===== config.mk =====
export PLATFORM = ihp-sg13g2
export DESIGN_NAME = snake_input_queue
export DESIGN_NICKNAME = d
export VERILOG_FILES = /design/src/rtl/snake_input_queue.sv
export SDC_FILE = /design/constraint.sdc
export NUM_CORES = 1
export LEC_CHECK = 0
export BUFFER_PORTS_ARGS = -buffer_cell sg13g2_buf_2
export CORE_MARGIN = 20
export CORE_UTILIZATION = 55
export CTS_BUF_LIST = sg13g2_buf_2 sg13g2_buf_4 sg13g2_buf_8
export DETAILED_ROUTE_END_ITERATION = 7
export GPL_TIMING_DRIVEN = 0
export PLACE_DENSITY = 0.74
export SYNTH_ARGS = -nofsm -noshare
export SYNTH_HDL_FRONTEND = slang
export SYNTH_SLANG_ARGS = --single-unit

===== constraint.sdc =====
create_clock -name clock_25 -period 1.35 [get_ports clock_25]
set_input_delay 0.27 -clock clock_25 [delete_from_list [all_inputs] [get_ports clock_25]]
set_output_delay 0.27 -clock clock_25 [all_outputs]
set_load 0.05 [all_outputs]

===== src/rtl/snake_input_queue.sv =====
// snake_input_queue: debounces the left/right buttons and queues turn commands for the snake FSM.
// Latency: a clean press is enqueued DEBOUNCE_CYCLES+3 edges after the raw level first changes.
//          A queued command is delivered one edge after the game_tik that pops it.
// Backpressure: none upstream. A press arriving while the queue is full with no pop is dropped
//               and flagged on overflow. Presses on both buttons in the same cycle are dropped
//               and flagged on conflict.
// Ports:
//   clock_25, reset    : 25 MHz clock and synchronous active-high reset
//   right_P, left_P    : raw asynchronous buttons, active high
//   game_tik           : one-cycle game-step strobe; pops the head of the queue when it is non-empty
//   turn_valid/turn_dir: registered delivery pulse; turn_dir is 1 for right, 0 for left
//   queue_count        : number of queued commands, 0..DEPTH
//   overflow, conflict : registered one-cycle drop indications
module snake_input_queue #(
  parameter int DEBOUNCE_CYCLES = 250000,
  parameter int CNT_BIT         = 18,
  parameter int DEPTH           = 4,
  parameter int PTR_BIT         = 2
) (
  input  logic               clock_25,
  input  logic               reset,
  input  logic               right_P,
  input  logic               left_P,
  input  logic               game_tik,
  output logic               turn_valid,
  output logic               turn_dir,
  output logic [PTR_BIT:0]   queue_count,
  output logic               overflow,
  output logic               conflict
);

  localparam logic [CNT_BIT-1:0] DB_LAST  = CNT_BIT'(DEBOUNCE_CYCLES - 1);
  localparam logic [PTR_BIT:0]   FULL_CNT = (PTR_BIT+1)'(DEPTH);

  // Button vectors are indexed [1] = right, [0] = left.
  logic [1:0]         sync1_q, sync2_q;
  logic [1:0]         stable_q, stable_d;
  logic [1:0]         stable_prev_q;
  logic [CNT_BIT-1:0] cnt_q [2];
  logic [CNT_BIT-1:0] cnt_d [2];
  logic [1:0]         press;

  logic [DEPTH-1:0]   fifo_q;
  logic [PTR_BIT-1:0] wr_ptr_q, rd_ptr_q;
  logic [PTR_BIT:0]   count_q, count_d;
  logic               turn_valid_q, turn_dir_q, overflow_q, conflict_q;

  logic               push, push_dir, push_ok, pop, full;

  // Debounce: the counter only runs while the synchronized level disagrees with
  // the accepted level, so any return to agreement restarts the stability window.
  always_comb begin
    for (int b = 0; b < 2; b++) begin
      stable_d[b] = stable_q[b];
      cnt_d[b]    = '0;
      if (sync2_q[b] != stable_q[b]) begin
        if (cnt_q[b] == DB_LAST) begin
          stable_d[b] = ~stable_q[b];
        end else begin
          cnt_d[b] = cnt_q[b] + 1'b1;
        end
      end
    end
  end

  // One-cycle press on each rising edge of the accepted level; releases are ignored.
  assign press    = stable_q & ~stable_prev_q;
  assign push     = press[1] ^ press[0];
  assign push_dir = press[1];

  // Pop eligibility uses the pre-edge count, so a same-cycle push onto an empty
  // queue waits for a later game_tik.
  assign full     = (count_q == FULL_CNT);
  assign pop      = game_tik && (count_q != '0);
  // When full, a simultaneous pop frees the head slot; the write lands in that
  // slot while the read still returns its old contents.
  assign push_ok  = push && (!full || pop);

  always_comb begin
    count_d = count_q;
    case ({push_ok, pop})
      2'b10:   count_d = count_q + 1'b1;
      2'b01:   count_d = count_q - 1'b1;
      default: count_d = count_q;
    endcase
  end

  always_ff @(posedge clock_25) begin
    if (reset) begin
      sync1_q       <= '0;
      sync2_q       <= '0;
      stable_q      <= '0;
      stable_prev_q <= '0;
      cnt_q         <= '{default: '0};
      fifo_q        <= '0;
      wr_ptr_q      <= '0;
      rd_ptr_q      <= '0;
      count_q       <= '0;
      turn_valid_q  <= 1'b0;
      turn_dir_q    <= 1'b0;
      overflow_q    <= 1'b0;
      conflict_q    <= 1'b0;
    end else begin
      sync1_q       <= {right_P, left_P};
      sync2_q       <= sync1_q;
      stable_q      <= stable_d;
      stable_prev_q <= stable_q;
      cnt_q         <= cnt_d;
      if (push_ok) begin
        fifo_q[wr_ptr_q] <= push_dir;
        wr_ptr_q         <= wr_ptr_q + 1'b1;
      end
      if (pop) begin
        rd_ptr_q <= rd_ptr_q + 1'b1;
      end
      count_q       <= count_d;
      turn_valid_q  <= pop;
      turn_dir_q    <= pop & fifo_q[rd_ptr_q];
      overflow_q    <= push & full & ~pop;
      conflict_q    <= press[1] & press[0];
    end
  end

  assign turn_valid  = turn_valid_q;
  assign turn_dir    = turn_dir_q;
  assign queue_count = count_q;
  assign overflow    = overflow_q;
  assign conflict    = conflict_q;

endmodule

===== ihp-sg13g2_excerpts/config.mk =====
# Excerpt of ihp-sg13g2/config.mk
# The design's config.mk overrides what is set with ?=.
export DONT_USE_CELLS += \
sg13g2_lgcp_1 \
sg13g2_sighold \
sg13g2_slgcp_1 \
sg13g2_dfrbp_2
export IO_PLACER_V ?= Metal2
export IO_PLACER_H ?= Metal3
export CORE_MARGIN ?= 17.5
export PLACE_DENSITY ?= 0.65
export MIN_ROUTING_LAYER    ?= Metal2
export MAX_ROUTING_LAYER    ?= Metal5

===== ihp-sg13g2_excerpts/tech.lef =====
# Excerpt of ihp-sg13g2/lef/sg13g2_tech.lef
LAYER Metal2
  TYPE ROUTING ;
  DIRECTION VERTICAL ;
  PITCH 0.48 ;
  WIDTH 0.20 ;
END Metal2
LAYER Metal3
  TYPE ROUTING ;
  DIRECTION HORIZONTAL ;
  PITCH 0.42 ;
  WIDTH 0.20 ;
END Metal3
LAYER Metal4
  TYPE ROUTING ;
  DIRECTION VERTICAL ;
  PITCH 0.48 ;
  WIDTH 0.20 ;
END Metal4
LAYER Metal5
  TYPE ROUTING ;
  DIRECTION HORIZONTAL ;
  PITCH 0.42 ;
  WIDTH 0.20 ;
END Metal5
# Excerpt of ihp-sg13g2/lef/sg13g2_stdcell.lef
SITE CoreSite
  CLASS CORE ;
  SIZE 0.48 BY 3.78 ;
END CoreSite

===== ihp-sg13g2_excerpts/setRC.tcl =====
# Excerpt of ihp-sg13g2/setRC.tcl
# Resistance in kohm and capacitance in pF, per um of wire. Final timing uses extracted values instead.
set_layer_rc -layer Metal2 -resistance 2.53519E-03 -capacitance 1.69121E-04
set_layer_rc -layer Metal3 -resistance 1.54329E-03 -capacitance 1.82832E-04
set_layer_rc -layer Metal4 -resistance 6.31424E-04 -capacitance 1.66454E-04
set_layer_rc -layer Metal5 -resistance 6.84051E-04 -capacitance 8.57431E-05
set_wire_rc -signal -resistance 2.07259E-03 -capacitance 1.73072E-04
set_wire_rc -clock -resistance 2.48603E-03 -capacitance 1.44812E-04

===== ihp-sg13g2_excerpts/cells.lib =====
/* An excerpt, not the whole library; the values are those that the flow read. It holds, for a
   selection of cell families, the type with the most total area after synthesis of the first run.
   It also covers part of the worst setup path after synthesis of the first run. Delay tables are
   given for some arcs of that path. The other tables are samples, cut to their first index points.
   Other cells, attributes and tables are omitted. */
/* ihp-sg13g2/lib/sg13g2_stdcell_typ_1p20V_25C.lib */
library (sg13g2_stdcell_typ_1p20V_25C) {
  delay_model : table_lookup;
  capacitive_load_unit (1,pf);
  leakage_power_unit : "1pW";
  time_unit : "1ns";
  voltage_unit : "1V";
  nom_temperature : 25;
  nom_voltage : 1.2;
  operating_conditions (sg13g2_stdcell_typ_1p20V_25C) {
    process : 1;
    temperature : 25;
    voltage : 1.2;
  }
  power_lut_template (POWER_7x7ds1) {
    variable_1 : input_transition_time;
    variable_2 : total_output_net_capacitance;
  }
  lu_table_template (TIMING_DELAY_7x7ds1) {
    variable_1 : input_net_transition;
    variable_2 : total_output_net_capacitance;
  }
  power_lut_template (passive_POWER_7x1ds1) {
    variable_1 : input_transition_time;
  }
  cell (sg13g2_dfrbpq_1) {
    area : 48.9888;
    cell_leakage_power : 510.516;
    pin (Q) {
      direction : "output";
      function : "IQ";
      max_capacitance : 0.3;
      timing () {
        related_pin : "CLK";
        timing_sense : non_unate;
        timing_type : rising_edge;
        cell_rise (TIMING_DELAY_7x7ds1) {
          index_1 ("0.0186, 0.0966, 0.174, 0.3294, 0.6408, 1.263, 2.5074");
          index_2 ("0.001, 0.0234, 0.039, 0.0648, 0.108, 0.18, 0.3");
          values ( \
            "0.156312, 0.221556, 0.264872, 0.336742, 0.456284, 0.655461, 0.98727", \
            "0.193883, 0.259702, 0.303134, 0.374646, 0.494267, 0.693571, 1.02603", \
            "0.219552, 0.28525, 0.328671, 0.400172, 0.519756, 0.718981, 1.05283", \
            "0.258003, 0.323679, 0.367198, 0.438686, 0.558207, 0.75734, 1.0894", \
            "0.313349, 0.378983, 0.422406, 0.494019, 0.613563, 0.812697, 1.14462", \
            "0.389671, 0.455303, 0.498808, 0.570266, 0.689911, 0.889149, 1.22102", \
            "0.492522, 0.55849, 0.601935, 0.673454, 0.793027, 0.992345, 1.32417" \
          );
        }
      }
    }
    pin (CLK) {
      direction : "input";
      capacitance : 0.00276968;
      internal_power () {
        rise_power (passive_POWER_7x1ds1) {
          index_1 ("0.0186, 0.0966");
          values ( \
            "0.0110468, 0.0106605" \
          );
        }
      }
    }
    pin (D) {
      direction : "input";
      capacitance : 0.00141962;
    }
    pin (RESET_B) {
      direction : "input";
      capacitance : 0.00508666;
    }
    ff (IQ,IQN) {
      clear : "RESET_B'";
      clocked_on : "CLK";
      next_state : "D";
    }
  }
  cell (sg13g2_nand2b_1) {
    area : 9.072;
    pin (Y) {
      direction : "output";
      function : "!(!A_N*B)";
      max_capacitance : 0.3;
      timing () {
        related_pin : "B";
        timing_sense : negative_unate;
        timing_type : combinational;
        cell_fall (TIMING_DELAY_7x7ds1) {
          index_1 ("0.0186, 0.0966, 0.174, 0.3294, 0.6408, 1.263, 2.5074");
          index_2 ("0.001, 0.0234, 0.039, 0.0648, 0.108, 0.18, 0.3");
          values ( \
            "0.0378554, 0.132506, 0.196462, 0.302053, 0.478916, 0.773413, 1.26427", \
            "0.0611691, 0.167966, 0.232847, 0.338875, 0.515902, 0.81089, 1.30158", \
            "0.0754259, 0.198831, 0.266945, 0.37446, 0.551809, 0.846785, 1.33795", \
            "0.0940075, 0.24977, 0.326231, 0.441276, 0.622631, 0.918241, 1.40941", \
            "0.118875, 0.329258, 0.423382, 0.556032, 0.754215, 1.0608, 1.55492", \
            "0.15409, 0.447406, 0.570418, 0.737968, 0.97323, 1.31611, 1.83709", \
            "0.205912, 0.609021, 0.783527, 1.00924, 1.31097, 1.72908, 2.32408" \
          );
        }
      }
    }
    pin (A_N) {
      direction : "input";
      capacitance : 0.00224218;
    }
    pin (B) {
      direction : "input";
      capacitance : 0.00302537;
    }
  }
  cell (sg13g2_nor2_1) {
    area : 7.2576;
    cell_leakage_power : 82.9235;
    pin (Y) {
      direction : "output";
      function : "!(A+B)";
      max_capacitance : 0.3;
      internal_power () {
        related_pin : "B";
        rise_power (POWER_7x7ds1) {
          index_1 ("0.0186, 0.0966, 0.174");
          index_2 ("0.001, 0.0234");
          values ( \
            "0.00214703, 0.00254861", \
            "0.00206685, 0.00230515", \
            "0.00221496, 0.00228389" \
          );
        }
      }
    }
    pin (A) {
      direction : "input";
      capacitance : 0.00304068;
    }
    pin (B) {
      direction : "input";
      capacitance : 0.00291906;
    }
  }
  cell (sg13g2_xnor2_1) {
    area : 14.5152;
    cell_leakage_power : 194.767;
    pin (Y) {
      direction : "output";
      function : "!(A^B)";
      max_capacitance : 0.3;
    }
    pin (A) {
      direction : "input";
      capacitance : 0.00562179;
    }
    pin (B) {
      direction : "input";
      capacitance : 0.00508831;
    }
  }
}

The excerpt's cells in the synthesized netlist of the first run

Cells by type:

| library cell                  | number | area (um2) |
|---|---|---|
| dfrbpq_1                      | 59     | 2,890.3 |
| nor2_1                        | 50     | 362.9 |
| xnor2_1                       | 25     | 362.9 |
| nand2b_1                      | 9      | 81.6 |
| types not in the excerpt (28) | 145    | 1,545.9 |
| all cells                     | 288    | 5,243.6 |

Slew, load and delay along the worst setup path after synthesis of the first run

No wires, ideal clock.

Kind: reg2reg
Clock arrival at the launching flip-flop: 0.0000 ns

Arcs:

| library cell | pins   | transitions | slew at the input (ns) | load (pF) | arc delay (ns) | arrival at the output (ns) |
|---|---|---|---|---|---|---|
| dfrbpq_1     | CLK->Q | rise->rise  | 0.0000                 | 0.0699    | 0.3418         | 0.3418 |
| nand2b_1     | B->Y   | rise->fall  | 0.2894                 | 0.0087    | 0.1400         | 0.4818 |
| nor3_1       | C->Y   | fall->rise  | 0.0953                 | 0.0087    | 0.1499         | 0.6316 |
| nor2_2       | B->Y   | rise->fall  | 0.1542                 | 0.0164    | 0.0875         | 0.7191 |
| nand3_1      | C->Y   | fall->rise  | 0.0596                 | 0.0081    | 0.0700         | 0.7890 |
| mux2_1       | S->X   | rise->fall  | 0.0594                 | 0.0014    | 0.1574         | 0.9464 |

Arrival time: 0.9464 ns
Data required time: 1.2280 ns
Path slack: 0.2816 ns

==> impl_metrics.py, run 1 <==
metrics = {
    "power": {
        "p_leak_uw": 0.210,
        "power.density_nw_per_um2": 611,
        "pwr-share-comb_pct": 1.5,
        "switching_share_pct": 13.9,
        "clkPwrFrac_pct": 36.4,
        "switching_power_uw": 532,
        "p_int_uw": 3290,
        "seq_power_share_pct": 62.1,
        "irDropWorstVdd_v": 0.00592,
    },
    "route": {
        "dr.pass1.iters": 4,
        "avgViaCountPerCell": 5.30,
        "wirelength_mm": 7.17,
        "ant_nets": 0,
        "wl_per_cell_microns": 18.5,
        "drt_iter0_drc": 97,
        "drc": 0,
        "vias": 2056,
    },
    "place": {
        "place_area_sq_um": 5800,
        "gp_congestion": 0.491,
        "portBuffers": 9,
        "dp_slack_ns": -0.0714,
        "hpwl_mm": 5.34,
    },
    "global_routing": {
        "grt.total_usage_pct": 5.69,
        "grt_pass1_wl_mm": 12.1,
        "grt_max_degree": 17,
        "antenna_found_initial": 0,
        "grt-ovfl-total": 0,
        "grt_pass1_vias": 2147,
    },
    "worst_setup_path": {
        "critical_path_class": "register to register",
        "reg2reg_slack_ns": 0.08,
        "reg2reg_depth": 7,
        "required_ns": 1.56,
        "arrival_ns": 1.48,
        "reg2reg_from": "cnt_q[22]$_SDFF_PP0_",
        "cp_max_fo": 8,
        "r2r_end": "cnt_q[27]$_SDFF_PP0_",
        "startpoint": "cnt_q[22]$_SDFF_PP0_",
        "cp-end-kind": "register",
        "cp-start-kind": "register",
        "worstSetupEndpoint": "cnt_q[27]$_SDFF_PP0_",
    },
    "cts": {
        "cts_tree": "done",
        "cts_buffer_depth": 2,
        "clk_root_buffer_cell": "buf_4",
        "htree_levels": 4,
        "cts.sinks": 59,
        "cts_buffers": 17,
        "clk_pin_slew_ns": 0.03,
        "cts_hold_buf": 0,
        "clkLatencyLatePin_ns": 0.33,
    },
    "min_path": {
        "min_path_type": "input port to register",
        "hp-start": "left_P",
    },
    "synthesis": {
        "yosysUniqueCellTypes": 32,
        "synth-seq-area-share_pct": 55.1,
        "synth.avg_cell_area_sq_um": 18.2,
        "synthCells": 288,
        "yosysWarnings": 1,
        "syn_area_sq_um": 5240,
        "synth_seq_cells": 59,
        "synthFlopType": "dfrbpq_1",
    },
    "timing": {
        "worst_pin_slew_ns": 0.267,
        "hold_viol": 0,
        "skew_ns": 0.00447,
        "rsz0062_at_grt": "no",
        "tns_ns": 0,
        "post-route-period-util_pct": 94.4,
        "min_period_ns": 1.27,
        "max_freq_mhz": 785,
        "finalSetupViolCount": 0,
        "drv_slew": 0,
        "holdWs_ns": 0.0907,
        "drv_fanout": 1,
        "relSlewSlack_pct": 89.3,
        "timing.final.ws_setup_ns": 0.0758,
    },
    "floorplan": {
        "num_rows": 25,
        "io_pins": 12,
        "start_util_pct": 56.9,
        "die_area_sq_um": 18900,
        "die_w_microns": 138,
        "taps": 0,
        "core-area_sq_um": 9210,
        "die_y_microns": 138,
    },
    "status": {
        "violations": "max-fanout violations",
        "status": "finished, violations left",
    },
    "finish": {
        "final_cell_area_sq_um": 6260,
        "syn_to_final_growth_pct": 19.4,
        "drive_gt1_share_pct": 10.8,
        "fin_nets": 390,
        "diodes": 0,
    },
    "run": {
        "maxCapViolations": 0,
    },
}
==> worst min path at each step <==
stage / to / cells past startpoint
after floorplan: sync2_q[0]$_SDFF_PP0_ / 1
after global placement: sync2_q[1]$_SDFF_PP0_ / 1
after detailed placement: sync2_q[1]$_SDFF_PP0_ / 1
after CTS: sync1_q[0]$_SDFF_PP0_ / 2
after global routing: sync1_q[0]$_SDFF_PP0_ / 2
final: sync1_q[0]$_SDFF_PP0_ / 2
==> sequential cells by signal (all words and copies together) (netlist names) <==
register       cells
turn_valid         1
sync2_q            2
wr_ptr_q           2
overflow           1
stable_prev_q      2
turn_dir           1
stable_q           2
rd_ptr_q           2
sync1_q            2
cnt_q             36
fifo_q             4
queue_count        3
conflict           1
==> synth_stat cells, drive strengths merged (2+ instances only) <==
cell	number	share of area, %
nand2b	10	1.8
o21ai	3	0.52
and4	5	1.4
dfrbpq	59	55
nand4	7	1.5
nor2	53	7.5
a21oi	5	0.87
xnor2	25	6.9
nor3	11	1.9
nand3	14	2.4
or4	2	0.55
inv	13	1.3
nand3b	3	0.73
xor2	15	4.2
buf	9	2.0
and2	6	1.1
nand2	14	1.9
nor2b	12	2.1
mux2	5	1.7
or2	2	0.35
nor4	11	2.7
==> layout make-up <==
type	instances	area (sq um)
clock buffers	17	392
clock inverters	5	27.2
fillers	455	2950
tie cells	59	428
flip-flops and latches	59	2890
plain buffers	9	107
multi-input cells	206	2170
inverters	13	70.8
repair buffers	20	174
==> cells by family after synthesis <==
logic type	after synthesis	synth area share [%]
and+or+nand+nor	151	26.2
buffers and inverters	22	3.39
DFF	59	55.1
AOI/OAI and AO/OA	9	1.63
muxes	6	2.46
other	1	0.138
xor gates and xnor gates	40	11.1
==> worst max-delay path, cell delays in order (launching register included) <==
cell      delay, ns
dfrbpq_1       0.22
nor4_1         0.18
nand4_1        0.15
or4_1          0.26
nand2b_2       0.08
buf_8          0.09
buf_2          0.11
nor2_1         0.06
==> per-layer routing <==
layer	vias to the layer above	routed length [microns]	GRT usage [%]
Metal1	1145	-	-
Metal2	887	4000	14.5
Metal3	24	2990	8.73
Metal4	0	178	0.319
Metal5	-	0	0
==> layout by cell type (no fill, tap or decap), drive strengths merged <==
cell type,count
nand4,7
nor2b,12
or4,2
tiehi,59
or2,2
inv,18
nand3,14
and2,6
nor2,53
and3,1
nand2,14
nor4,11
mux2,5
nand3b,3
and4,5
nor3,11
buf,46
nand2b,10
a21o,1
dfrbpq,59
xnor2,25
mux4,1
a21oi,5
xor2,15
o21ai,3
==> per-stage QoR <==
stage	power (uW)	std cells	utilization (%)
floorplan	2440	346	-
global placement	2450	355	62.4
detailed placement	2450	363	63.0
CTS	3850	385	67.6
global route	3930	388	68.0
finish	3820	388	68.0
==> power groups by stage <==
stage	Sequential [uW]	Clock [uW]	Combinational, uW
2_1_floorplan	2400	0	40.4
3_3_place_gp	2400	0	48.4
3_5_place_dp	2400	0	52.6
4_1_cts	2370	1420	53.0
5_1_grt	2370	1490	65.1
6_report	2380	1390	55.7
==> repair_timing <==
item	in CTS	in global routing
setup buffers	0	3
resized for setup	2	2
endpoints found under the setup margin	11	18
pin swaps	1	3
No activity file was read; power rests on OpenSTA's default activity.
==> run 2: changes to the inputs <==
- BUFFER_PORTS_ARGS: -buffer_cell sg13g2_buf_2 -> -buffer_cell sg13g2_buf_4
- CORE_MARGIN: 20 -> not set
==> run 2 against run 1 <==
Sequential share of layout area down 0.40 points. Core utilization increased by 0.93 points. Hold slack better by 0.0021 ns. Clock skew about the same. The flow still finishes with violations (max-fanout violations). Setup slack better by 0.040 ns. Maximum frequency up 3.2%. Global-route usage grew 0.39 points. Final cell count unchanged. Wire length fell by 3.5%. Design area grew 0.87%. Die area fell by 7.1%. Non-clock buffer count is the same.
==> impl_metrics.py, run 2 (synthesis results as in run 1) <==
metrics = {
    "status": {
        "violations": "max-fanout violations",
        "status": "finished, violations left",
    },
    "cts": {
        "cts_hold_buf": 0,
        "clkLatencyLatePin_ns": 0.33,
        "cts_buffers": 17,
        "cts_buffer_depth": 2,
        "cts_tree": "done",
        "clk_pin_slew_ns": 0.03,
        "htree_levels": 4,
        "clk_root_buffer_cell": "buf_4",
        "cts.sinks": 59,
    },
    "floorplan": {
        "num_rows": 25,
        "taps": 0,
        "start_util_pct": 57.2,
        "die_w_microns": 133,
        "io_pins": 12,
        "die_area_sq_um": 17600,
        "die_y_microns": 133,
        "core-area_sq_um": 9160,
    },
    "timing": {
        "rsz0062_at_grt": "no",
        "drv_slew": 0,
        "min_period_ns": 1.23,
        "drv_fanout": 1,
        "post-route-period-util_pct": 91.4,
        "finalSetupViolCount": 0,
        "holdWs_ns": 0.0927,
        "hold_viol": 0,
        "skew_ns": 0.00404,
        "max_freq_mhz": 810,
        "relSlewSlack_pct": 84.8,
        "worst_pin_slew_ns": 0.381,
    },
    "route": {
        "ant_nets": 0,
        "drt_iter0_drc": 94,
        "dr.pass1.iters": 4,
        "avgViaCountPerCell": 5.33,
        "wirelength_mm": 6.92,
        "drc": 0,
        "wl_per_cell_microns": 17.8,
        "vias": 2069,
    },
    "finish": {
        "largest_register": "cnt_q",
        "fin_util_pct": 68.9,
        "final_cell_mix": "59 x dfrbpq_1, 59 x tiehi, 50 x nor2_1, 25 x xnor2_1",
        "drive_gt1_share_pct": 10.8,
        "diodes": 0,
        "finalNonFillerCells": 388,
        "nFillCells": 451,
        "largest_register_ffs": 36,
        "fin_nets": 390,
        "final_cell_area_sq_um": 6310,
        "syn_to_final_growth_pct": 20.4,
    },
    "power": {
        "p_total_uw": 3820,
        "p_leak_uw": 0.205,
        "irDropWorstVdd_v": 0.00720,
        "power.density_nw_per_um2": 605,
    },
    "min_path": {
        "min_path_type": "input port to register",
        "min_delay_path_depth": 2,
    },
    "global_routing": {
        "grt-ovfl-total": 0,
        "grt_max_degree": 17,
        "grt.total_usage_pct": 6.08,
        "antenna_found_initial": 0,
        "grt_pass1_wl_mm": 11.8,
        "grt_pass1_vias": 2131,
    },
    "worst_setup_path": {
        "cp_max_fo": 8,
        "max_stage_delay_ns": 0.24,
        "cp-start-kind": "register",
        "cp.depth": 7,
        "crit_path_cell_trace": "and4_1, and4_1, or2_1, buf_2, buf_8, buf_2, nor2_1",
        "cp_slowest_cell": "dfrbpq_1",
        "reg2reg_depth": 7,
        "critical_path_buf_inv_count": 3,
        "arrival_ns": 1.44,
        "required_ns": 1.56,
        "cp-end-kind": "register",
        "critical_path_class": "register to register",
        "critical_path.top_delay_family": "simple AND/OR/NAND/NOR gates",
    },
    "run": {
        "maxCapViolations": 0,
    },
    "place": {
        "place_area_sq_um": 5850,
        "gp_congestion": 0.465,
        "hpwl_mm": 5.22,
        "portBuffers": 9,
        "post-place-cells": 363,
    },
}
-- run 2: worst paths after layout --
kind                    startpoint                    end  slack, ns
max            cnt_q[0]$_SDFF_PP0_   cnt_q[16]$_SDFF_PP0_       0.12
min                         left_P  sync1_q[0]$_SDFF_PP0_       0.09
max reg2reg    cnt_q[0]$_SDFF_PP0_   cnt_q[16]$_SDFF_PP0_       0.12
min reg2reg  sync1_q[1]$_SDFF_PP0_  sync2_q[1]$_SDFF_PP0_       0.26
-- run 2: routing by layer --
layer	wire length [microns]	GRT usage, %	vias to the layer above
Metal5	0	0	-
Metal4	180	0	0
Metal3	3090	9.89	38
Metal2	3650	15.1	889
Metal1	-	-	1142
-- run 2: through the flow --
stage / setup TNS [ns] / setup WS (ns)
floorplan: 0 / 0.282
global placement: 0 / 0.190
detailed placement: -1.10 / -0.0831
CTS: 0 / 0.0382
global route: 0 / 0.0167
finish: 0 / 0.116
-- run 2: repair_timing --
action | 4_1_cts | 5_1_grt
hold endpoints to repair | 0 | 0
resized for setup | 2 | 3
pin swaps | 0 | 4
setup buffers | 0 | 3
setup endpoints to repair | 16 | 19
-- run 2: worst reg2reg max path: stages (launching register included) --
cell      delay (ns)
dfrbpq_1        0.24
and4_1          0.22
and4_1          0.20
or2_1           0.08
buf_2           0.10
buf_8           0.08
buf_2           0.12
nor2_1          0.06
-- run 2: cell type report --
cell class | count | area, sq um | share of cell area [%]
Tie cell | 59 | 428 | 6.78
Clock buffer | 17 | 392 | 6.21
Clock inverter | 5 | 27.2 | 0.431
Inverter | 13 | 70.8 | 1.12
Sequential cell | 59 | 2890 | 45.8
Multi-Input combinational cell | 206 | 2180 | 34.6
Timing Repair Buffer | 20 | 216 | 3.42
Buffer | 9 | 107 | 1.70
-- run 2: where the power goes --
group / internal, uW / switching [uW]
Combinational: 18.0 / 38.5
Sequential: 2370 / 2.90
Clock: 901 / 488
==> run 3: changes to the inputs <==
- CELL_PAD_IN_SITES_DETAIL_PLACEMENT: not set -> 2
- CELL_PAD_IN_SITES_GLOBAL_PLACEMENT: not set -> 2
- CORE_UTILIZATION: 55 -> 44
- HOLD_SLACK_MARGIN: not set -> 0.05
- PLACE_DENSITY: 0.74 -> 0.83
==> run 3 against run 2 <==
The run still ends with max-fanout violations unresolved. Clock skew rose by 0.0027 ns. Count of clock-buffer cells in the layout stayed put. Design area up 0.72%. Wire length increased by 29%. Non-clock buffer count rose by 3. Core utilization is 14 points lower. Sequential power hardly changed. Die area up 18%. Critical path type unchanged.
==> impl_metrics.py, run 3 (synthesis results as in run 1) <==
metrics = {
    "status": {
        "status": "finished, violations left",
        "violations": "max-fanout violations",
    },
    "floorplan": {
        "die_y_microns": 144,
        "num_rows": 28,
        "core-area_sq_um": 11500,
        "start_util_pct": 45.7,
        "taps": 0,
        "io_pins": 12,
        "die_w_microns": 144,
        "die_area_sq_um": 20800,
    },
    "timing": {
        "post-route-period-util_pct": 91.5,
        "min_period_ns": 1.23,
        "relSlewSlack_pct": 82.9,
        "max_freq_mhz": 810,
        "skew_ns": 0.00674,
        "drv_fanout": 1,
        "drv_slew": 0,
        "rsz0062_at_grt": "no",
        "finalSetupViolCount": 0,
        "worst_pin_slew_ns": 0.430,
        "hold_viol": 0,
        "tns_ns": 0,
    },
    "route": {
        "wl_per_cell_microns": 22.7,
        "avgViaCountPerCell": 5.35,
        "wirelength_mm": 8.89,
        "dr.pass1.iters": 4,
        "ant_nets": 0,
        "vias": 2090,
        "drt_iter0_drc": 143,
        "drc": 0,
    },
    "global_routing": {
        "grt-ovfl-total": 0,
        "antenna_found_initial": 0,
        "grt.total_usage_pct": 6.45,
        "grt_max_degree": 17,
        "grt_pass1_vias": 2347,
        "grt_pass1_wl_mm": 15.0,
    },
    "worst_setup_path": {
        "arrival_ns": 1.42,
        "max_stage_delay_ns": 0.20,
        "cp-end-kind": "register",
        "required_ns": 1.54,
        "crit_path_cell_trace": "nor2b_1, xor2_1, buf_4, buf_2, nor2_1, and3_1, nor4_1",
        "cp_max_fo": 8,
        "critical_path_buf_inv_count": 2,
        "critical_path.top_delay_family": "simple AND/OR/NAND/NOR gates",
        "critical_path_class": "register to register",
        "cp-start-kind": "register",
        "cp_slowest_cell": "dfrbpq_1",
    },
    "cts": {
        "cts_tree": "done",
        "clkLatencyLatePin_ns": 0.33,
        "clk_pin_slew_ns": 0.03,
        "htree_levels": 4,
        "cts.sinks": 59,
        "cts_buffers": 17,
        "cts_buffer_depth": 2,
        "clk_root_buffer_cell": "buf_4",
    },
    "place": {
        "gp_congestion": 0.452,
        "portBuffers": 9,
        "hpwl_mm": 6.27,
        "post-place-cells": 363,
    },
    "finish": {
        "drive_gt1_share_pct": 11.0,
        "largest_register_ffs": 36,
        "final_common_cell": "tiehi",
        "fin_nets": 393,
        "syn_to_final_growth_pct": 21.3,
        "final_cell_mix": "59 x tiehi, 58 x dfrbpq_1, 50 x nor2_1, 25 x xnor2_1",
        "diodes": 0,
        "nFillCells": 703,
        "finalNonFillerCells": 391,
        "largest_register": "cnt_q",
    },
    "power": {
        "irDropWorstVdd_v": 0.00744,
        "p_leak_uw": 0.340,
        "power.density_nw_per_um2": 606,
        "seq_power_share_pct": 61.6,
        "p_int_uw": 3290,
        "p_total_uw": 3860,
        "switching_share_pct": 14.6,
        "switching_power_uw": 562,
        "pwr-share-comb_pct": 1.6,
        "clkPwrFrac_pct": 36.8,
    },
    "run": {
        "maxCapViolations": 0,
    },
    "min_path": {
        "min_path_type": "input port to register",
    },
}
==> run 3: cell types whose count changed in the layout (fill, tap and decap cells not counted), sizes merged <==
cell / delta
buf: +2
dlygate4sd3: +1
==> run 3: final cells by class <==
class                   count  area, sq um  share of cell area [%]
flip-flops and latches     59         2890                    45.5
plain buffers               8         98.0                    1.54
clock inverters             5         27.2                   0.428
repair buffers             24          259                    4.08
multi-input cells         206         2190                    34.5
inverters                  13         70.8                    1.11
clock buffers              17          392                    6.16
tie cells                  59          428                    6.73
==> run 3: power groups by stage <==
stage                     registers (uW)  logic [uW]  clock network, uW
final                               2380        62.2               1420
after global routing                2370        71.6               1540
after global placement              2400        50.7                  0
after floorplan                     2400        40.4                  0
after detailed placement            2400        56.3                  0
after CTS                           2370        57.2               1440
==> run 3: metal layers <==
metal / vias up / wire [microns] / part of all wire, % / global-route usage [%]
Metal1: 1155 / - / - / -
Metal5: - / 0 / 0 / 0
Metal3: 9 / 3400 / 38 / 8.84
Metal4: 0 / 34 / 0.38 / 0.0876
Metal2: 926 / 5460 / 61 / 18.1
==> run 3: what timing repair did <==
| item | 4_1_cts | 5_1_grt |
|---|---|---|
| endpoints found under the hold margin | 0 | 1 |
| hold buffers | 0 | 1 |
| pin swaps | 2 | 6 |
| setup endpoints to repair | 17 | 19 |
| gates resized for setup | 3 | 5 |
| setup buffers | 2 | 4 |
==> run 3: final timing paths <==
check                                         startpoint                          end  slack, ns  depth (start not counted)
worst max-delay path            stable_q[0]$_SDFFE_PP0P_  queue_count[2]$_SDFFE_PP0P_       0.12                          7
worst min-delay path                              left_P        sync1_q[0]$_SDFF_PP0_       0.09                          2
worst max register to register  stable_q[0]$_SDFFE_PP0P_  queue_count[2]$_SDFFE_PP0P_       0.12                          7
worst min register to register     sync1_q[1]$_SDFF_PP0_        sync2_q[1]$_SDFF_PP0_       0.26                          1
==> run 3: stage by stage <==
| stage | hold WS (ns) | area, sq um | setup slack [ns] | util (%) |
|---|---|---|---|---|
| floorplan | 0.246 | 5660 | 0.282 | - |
| global placement | 0.251 | 5800 | 0.155 | 50.5 |
| detailed placement | 0.258 | 5850 | -0.208 | 51.0 |
| CTS | 0.0839 | 6300 | 0.0126 | 54.9 |
| global route | 0.0755 | 6360 | 0.00179 | 55.4 |
| finish | 0.0938 | 6360 | 0.115 | 55.4 |
